File: src/rtl/mem_bus_arbiter.sv
// mem_bus_arbiter
//   Shares one synchronous RAM (1-cycle read latency) between a 6502-style CPU
//   and a DMA requester. The CPU normally wins. A DMA that keeps losing is
//   promoted to priority for a bounded burst, and then the bus goes back to
//   the CPU. Read data is returned to whichever master issued the read, using
//   a tagged one-cycle valid pulse.
//
// Ports
//   clk, reset                   clock; asynchronous active-low reset
//   cpu_req/rw/addr/wdata        CPU request (rw: 1 = read, 0 = write)
//   cpu_rdy                      CPU access accepted this cycle (combinational)
//   cpu_rdata/cpu_rvalid         CPU read return (data passthrough, registered valid)
//   dma_req/rw/addr/wdata        DMA request
//   dma_gnt                      DMA access accepted this cycle (combinational)
//   dma_rdata/dma_rvalid         DMA read return
//   mem_addr/wdata/we, mem_rdata memory pins
module mem_bus_arbiter #(
    parameter int ADDR_W        = 16,
    parameter int DATA_W        = 8,
    parameter int DMA_WAIT_MAX  = 8,
    parameter int DMA_BURST_MAX = 4
) (
    input  logic              clk,
    input  logic              reset,
    input  logic              cpu_req,
    input  logic              cpu_rw,
    input  logic [ADDR_W-1:0] cpu_addr,
    input  logic [DATA_W-1:0] cpu_wdata,
    output logic              cpu_rdy,
    output logic [DATA_W-1:0] cpu_rdata,
    output logic              cpu_rvalid,
    input  logic              dma_req,
    input  logic              dma_rw,
    input  logic [ADDR_W-1:0] dma_addr,
    input  logic [DATA_W-1:0] dma_wdata,
    output logic              dma_gnt,
    output logic [DATA_W-1:0] dma_rdata,
    output logic              dma_rvalid,
    output logic [ADDR_W-1:0] mem_addr,
    output logic [DATA_W-1:0] mem_wdata,
    output logic              mem_we,
    input  logic [DATA_W-1:0] mem_rdata
);

    localparam int WAIT_W  = $clog2(DMA_WAIT_MAX + 1);
    localparam int BURST_W = $clog2(DMA_BURST_MAX + 1);
    localparam logic [WAIT_W-1:0]  WAIT_LAST  = WAIT_W'(DMA_WAIT_MAX - 1);
    localparam logic [WAIT_W-1:0]  WAIT_SAT   = WAIT_W'(DMA_WAIT_MAX);
    localparam logic [BURST_W-1:0] BURST_LAST = BURST_W'(DMA_BURST_MAX);

    typedef enum logic { CPU_PRI = 1'b0, DMA_PRI = 1'b1 } pri_e;
    typedef enum logic [1:0] { TAG_NONE = 2'd0, TAG_CPU = 2'd1, TAG_DMA = 2'd2 } tag_e;

    pri_e               state_q,     state_d;
    logic [WAIT_W-1:0]  wait_cnt_q,  wait_cnt_d;
    logic [BURST_W-1:0] burst_cnt_q, burst_cnt_d;
    tag_e               rd_tag_q,    rd_tag_d;

    logic               cpu_win, dma_win, dma_lose;
    logic [BURST_W-1:0] burst_inc;

    // Grant decision. Holding reset low forces both grants to zero, so the
    // memory sees no write while the block is in reset.
    // NOTE: every signal assigned in always_comb gets a default first, so no
    // path through the block can leave a value unassigned and infer a latch.
    always_comb begin
        cpu_win = 1'b0;
        dma_win = 1'b0;
        if (reset) begin
            if (state_q == CPU_PRI) begin
                cpu_win = cpu_req;
                dma_win = dma_req & ~cpu_req;
            end else begin
                dma_win = dma_req;
                cpu_win = cpu_req & ~dma_req;
            end
        end
    end

    assign cpu_rdy  = cpu_win;
    assign dma_gnt  = dma_win;
    assign dma_lose = dma_req & ~dma_win;

    // Memory mux. When nothing is granted, the CPU side is parked on the pins.
    always_comb begin
        if (dma_win) begin
            mem_addr  = dma_addr;
            mem_wdata = dma_wdata;
            mem_we    = ~dma_rw;
        end else begin
            mem_addr  = cpu_addr;
            mem_wdata = cpu_wdata;
            mem_we    = cpu_win & ~cpu_rw;
        end
    end

    // Read data is a plain passthrough. The tag decides who sees the valid.
    assign cpu_rdata  = mem_rdata;
    assign dma_rdata  = mem_rdata;
    assign cpu_rvalid = (rd_tag_q == TAG_CPU);
    assign dma_rvalid = (rd_tag_q == TAG_DMA);

    assign burst_inc = burst_cnt_q + 1'b1;

    // Next-state logic for the priority FSM, the fairness counters and the
    // read tag.
    // NOTE: combinational next-state logic uses blocking (=) assignments, so
    // later lines can override the defaults set at the top of the block.
    always_comb begin
        state_d     = state_q;
        wait_cnt_d  = '0;
        burst_cnt_d = burst_cnt_q;
        rd_tag_d    = TAG_NONE;

        if (dma_lose) begin
            wait_cnt_d = (wait_cnt_q == WAIT_SAT) ? WAIT_SAT : wait_cnt_q + 1'b1;
        end

        if (state_q == CPU_PRI) begin
            // This loss completes DMA_WAIT_MAX consecutive losses, so the DMA
            // gets priority from the next cycle.
            if (dma_lose && (wait_cnt_q == WAIT_LAST)) begin
                state_d    = DMA_PRI;
                wait_cnt_d = '0;
            end
        end else begin
            if (!dma_req) begin
                state_d     = CPU_PRI;
                burst_cnt_d = '0;
            end else if (dma_win) begin
                if (burst_inc == BURST_LAST) begin
                    state_d     = CPU_PRI;
                    burst_cnt_d = '0;
                end else begin
                    burst_cnt_d = burst_inc;
                end
            end
        end

        if (cpu_win && cpu_rw) begin
            rd_tag_d = TAG_CPU;
        end else if (dma_win && dma_rw) begin
            rd_tag_d = TAG_DMA;
        end
    end

    // NOTE: sequential state uses non-blocking (<=) assignments, so every
    // register samples its pre-edge next-state value at the same time.
    always_ff @(posedge clk or negedge reset) begin
        if (!reset) begin
            state_q     <= CPU_PRI;
            wait_cnt_q  <= '0;
            burst_cnt_q <= '0;
            rd_tag_q    <= TAG_NONE;
        end else begin
            state_q     <= state_d;
            wait_cnt_q  <= wait_cnt_d;
            burst_cnt_q <= burst_cnt_d;
            rd_tag_q    <= rd_tag_d;
        end
    end

endmodule

File: config.mk
export PLATFORM = asap7
export DESIGN_NAME = mem_bus_arbiter
export DESIGN_NICKNAME = d
export VERILOG_FILES = /design/src/rtl/mem_bus_arbiter.sv
export SDC_FILE = /design/constraint.sdc
export NUM_CORES = 1
export LEC_CHECK = 0
export BUFFER_PORTS_ARGS = -buffer_cell BUFx2_ASAP7_75t_R
export CAP_MARGIN = 10
export CORE_MARGIN = 3
export CORE_UTILIZATION = 25
export CORNER = TC
export DETAILED_ROUTE_END_ITERATION = 8
export PLACE_DENSITY_LB_ADDON = 0.05
export SYNTH_ARGS = -nofsm -noshare
export SYNTH_HDL_FRONTEND = slang
export SYNTH_SLANG_ARGS = --single-unit
File: constraint.sdc
# times in ps, capacitances in fF
create_clock -name clk -period 590 [get_ports clk]
set_clock_uncertainty 10 [all_clocks]
set_input_delay 29.5 -clock clk [delete_from_list [all_inputs] [get_ports clk]]
set_output_delay 29.5 -clock clk [all_outputs]
set_load 2 [all_outputs]
## After elaboration in Yosys (flattened, before gate mapping)

Index checks and enable logic that the tools add are counted.

- $add $sub $neg: 2
- Multipliers: 0
- Divide/modulo/power cells: 0
- $lt $le $gt $ge: 0
- Equal/unequal tests: 6
- Shift-type cells: 0
- Muxes and demuxes: 21
- Bitwise operators: 9
- Reductions and logical operators: 4

Operator list:

| kind | number |
|---|---|
| $mux 16 | 1 |
| $mux 4 | 4 |
| $mux 1 | 10 |
| $mux 3 | 3 |
| $mux 8 | 1 |
| $not 1->1 | 5 |
| $add 4x1->4 const B | 1 |
| $and 1x1->1 | 4 |
| $eq 4x3->1 const B | 1 |
| $eq 4x4->1 const B | 1 |
| $mux 2 | 2 |
| $add 3x1->3 const B | 1 |
| $eq 3x3->1 const B | 1 |
| $logic_and 1x1->1 | 3 |
| $eq 2x1->1 const B | 1 |
| $eq 2x2->1 const B | 1 |
| $ne 2x1->1 const B | 1 |
| $reduce_and 2->1 | 1 |

- Bits in registers: 10
- Bits in latches: 0
- Memory bits (writable): 0
- ROM bits: 0
- Bits of input ports: 62
- Output and inout port bits: 45
- Word-level logic and storage cells: 46
- Memories: 0

## Longest topological paths before layout

- Depth in word-level cells: 9
- Mapped depth: 5
- Depth with buffers taken out: 3

## Least setup slack after synthesis

OpenSTA, ideal clock, no wires.

- Path kind: flip-flop to output port
- Start: register state_q
- End: output mem_addr[0]
- Data arrival time: 198.8 ps
- Required time: 550.5 ps
- Setup slack: 351.7 ps
- Cell stages (with the launch flop): 5
- Cells stage by stage: DFFASRHQNx1 > NAND2x2 > BUFx2 > AND3x1 > AO21x2

- Cells in the longest elaborated chain, start to end: 3

Ends and longest elaborated chain:

| what | RTL line | RTL |
|---|---|---|
| start: declaration | 54 | `pri_e state_q, state_d;` |
| start signal: assignment | 156 | `state_q <= state_d;` |
| $mux 1 | 70 | `if (state_q == CPU_PRI) begin` |
| $mux 1 | 69 | `if (reset) begin` |
| $mux 16 | 86 | `if (dma_win) begin` |
| end: declaration | 39 | `output logic [ADDR_W-1:0] mem_addr,` |

Every way passes these cells.

## Worst setup path after layout

- Start: register state_q
- End: output mem_addr[3]

Same word-level chain as after synthesis.

==> flow_metrics.env <==
export IMPL_outcome="completed"
export IMPL_worst_path_stages=4
export IMPL_fp_dieW_um=13.7
export IMPL_fin_setup_tns_ps=0
export IMPL_routed_wl_um=606
export IMPL_arrival_ps=315
export IMPL_synth_seq_cells=10
export IMPL_required_ps=551
export IMPL_avgSynthCellArea_um2=0.115
export IMPL_htree_levels=1
export IMPL_rows=27
export IMPL_max_freq_ghz=2.82
export IMPL_fin_nets=268
export IMPL_critPathBufInv=1
export IMPL_drc_errors=0
export IMPL_clockRootBuffer="BUFx2"
export IMPL_start_kind="flip-flop"
export IMPL_critical_path_class="flip-flop to output port"
export IMPL_ys_seq_area_share_pct=25.5
export IMPL_whs_path_depth=3
export IMPL_gp_congestion=0.526
export IMPL_synth_most_common_cell="AND3x1"
export IMPL_ys_top_cells_by_area="DFFASRHQNx1 (25%), AND3x1 (16%), AO21x2 (13%)"
export IMPL_path_cells="NAND2x2, NAND2x2, AO21x2, BUFx2"
export IMPL_crit_slowest_cell="DFFASRHQNx1"
export IMPL_placedInstanceArea_um2=20.7
export IMPL_drt_pass1_iter_count=4
export IMPL_ant_nets=0
export IMPL_via_per_inst=5.83
export IMPL_grt_pass1_wl_um=870
export IMPL_hpwl_um=533
export IMPL_hold_path_class="primary input to flip-flop"
export IMPL_syn_cell_area_um2=14.9
export IMPL_netlist_top_cells_count="AND3x1 (27), AO21x2 (19), BUFx2 (18)"
export IMPL_cp_end_kind="output port"
export IMPL_worstMarginPinSlew_ps=106
export IMPL_r2r_worst_path_cells=3
export IMPL_cts_tree="done"
export IMPL_yosys_area_top_type="DFFASRHQNx1"
export IMPL_cpPeakStageDelay_ps=87
export IMPL_grt_max_degree=28
export IMPL_async_reset_ff_share_pct=100
export IMPL_cts_buffers=3
export IMPL_dpl_cell_count=251
export IMPL_via_count=1511
export IMPL_drv_slew=0
export IMPL_stdcell_area_um2=21.4
export IMPL_pin_count=107
export IMPL_power_density_mw_per_mm2=2700
export IMPL_cp_max_fo=27
export IMPL_clkLatencyLatePin_ps=40
export IMPL_dieArea_um2=188
export IMPL_total_power_uw=57.6
export IMPL_dr_first_iter_drc_count=32
export IMPL_grt_pass1_vias=1505
export IMPL_fin_crit_ps=354
export IMPL_fp_coreArea_um2=55.9
export IMPL_synthCells=130
export IMPL_clockBufferDepth=2
export IMPL_cpMostUsedCell="NAND2x2"
export IMPL_finalHoldViolCount=0
export IMPL_drt_wirelength_per_cell_um=2.34
export IMPL_rsz0062_at_grt="no"
export IMPL_cts_resized_gates=0
export IMPL_finalCritPeriodShare_pct=60.0
export IMPL_yosysTopAreaCellShare_pct=25.5
export IMPL_synth_main_ff_cell="DFFASRHQNx1"
export IMPL_setup_viol=0
export IMPL_final_cells=259
export IMPL_start_util_pct=26.6
export IMPL_clock_sinks=10
export IMPL_clk_pin_slew_ps=21
export IMPL_slew_headroom_pct=66.9
export IMPL_critPathTopFamily="simple AND/OR/NAND/NOR gates"
export IMPL_vdd_drop_max_uv=685
export IMPL_overflow=0
export IMPL_cap_violations=0
export IMPL_die_h_um=13.7
export IMPL_p_leak_uw=0.0165
export IMPL_ys_types=26
export IMPL_drive_gt1_share_pct=63.4
export IMPL_yosys_warnings=1
export IMPL_grtUsageTotal_pct=3.80
export IMPL_port_buffers=82
export IMPL_area_growth_pct=43.7
export IMPL_n_antenna_cell=0
[cells in the final DEF, fill, tap and decap left out, drive strengths merged]
cell type / n
AND5: 1
NOR3: 1
TIEHI: 10
AO211: 1
INV: 10
XOR2: 1
BUF: 90
DFFASRHQN: 10
NOR2: 4
AO32: 2
OA21: 3
NAND2: 3
AND2: 9
AO21: 26
OR5: 1
OR2: 1
OA211: 3
AO22: 1
OR3: 1
AND3: 27
[worst reg2reg max path, stage delays in order, from the launching register on]
cell,delay [ps]
DFFASRHQNx1,86
NAND2x2,44
NAND2x2,78
AO32x1,39
[path summary, 6_finish.rpt]
| check | startpoint | endpoint | slack [ps] |
|---|---|---|---|
| worst min register to register | burst_cnt_q[2] | burst_cnt_q[2] | 72 |
| min in group asynchronous | reset | wait_cnt_q[0] | 19 |
| worst max-delay path | state_q | mem_addr[3] | 236 |
| max in group asynchronous | reset | rd_tag_q[0] | 529 |
| worst max register to register | state_q | state_q | 319 |
| worst min-delay path | dma_rw | rd_tag_q[1] | 11 |
[repair_timing]
action                     4_1_cts  5_1_grt
hold endpoints to repair        12        0
setup buffers                    0        0
setup endpoints to repair        0        0
hold buffers                     4        0
[report_power, final]
part / total, µW / leakage, µW / switching, µW / internal (µW)
registers: 13.6 / 0.00152 / 0.639 / 13.0
clock network: 18.2 / 0.000443 / 7.36 / 10.8
logic: 25.9 / 0.0145 / 11.6 / 14.2
[sequential cells by signal (all words and copies together), names as in the netlist]
name	flops
wait_cnt_q	4
state_q	1
burst_cnt_q	3
rd_tag_q	2
[cells by family after synthesis]
| group | share of synthesized area, % |
|---|---|
| and+or+nand+nor | 30.3 |
| other | 0.294 |
| buffers and inverters | 17.3 |
| xor gates and xnor gates | 1.08 |
| DFF | 25.5 |
| AOI/OAI and AO/OA | 25.6 |
[metal layers]
layer	wire, µm	up-vias	GRT usage (%)
M1	-	574	-
M3	203	130	5.42
M6	0	0	0.0318
M2	132	713	4.50
M5	130	3	4.96
M7	0	-	0
M4	139	91	4.74
[through the flow]
step	hold WS, ps	setup WS [ps]	utilization, %
finish	11.4	236	38.3
global route	8.65	219	38.3
CTS	9.33	238	38.3
detailed placement	28.4	286	37.0
global placement	28.2	291	37.0
floorplan	-1.66	352	-
[final cells by class]
type,count,area (µm²)
fillers,337,34.5
multi-input cells,85,8.47
repair buffers,86,6.27
flip-flops and latches,10,3.79
well taps,54,1.57
inverters,10,0.452
tie cells,10,0.437
clock buffers,4,0.394
No activity file was read; power rests on OpenSTA's default activity.
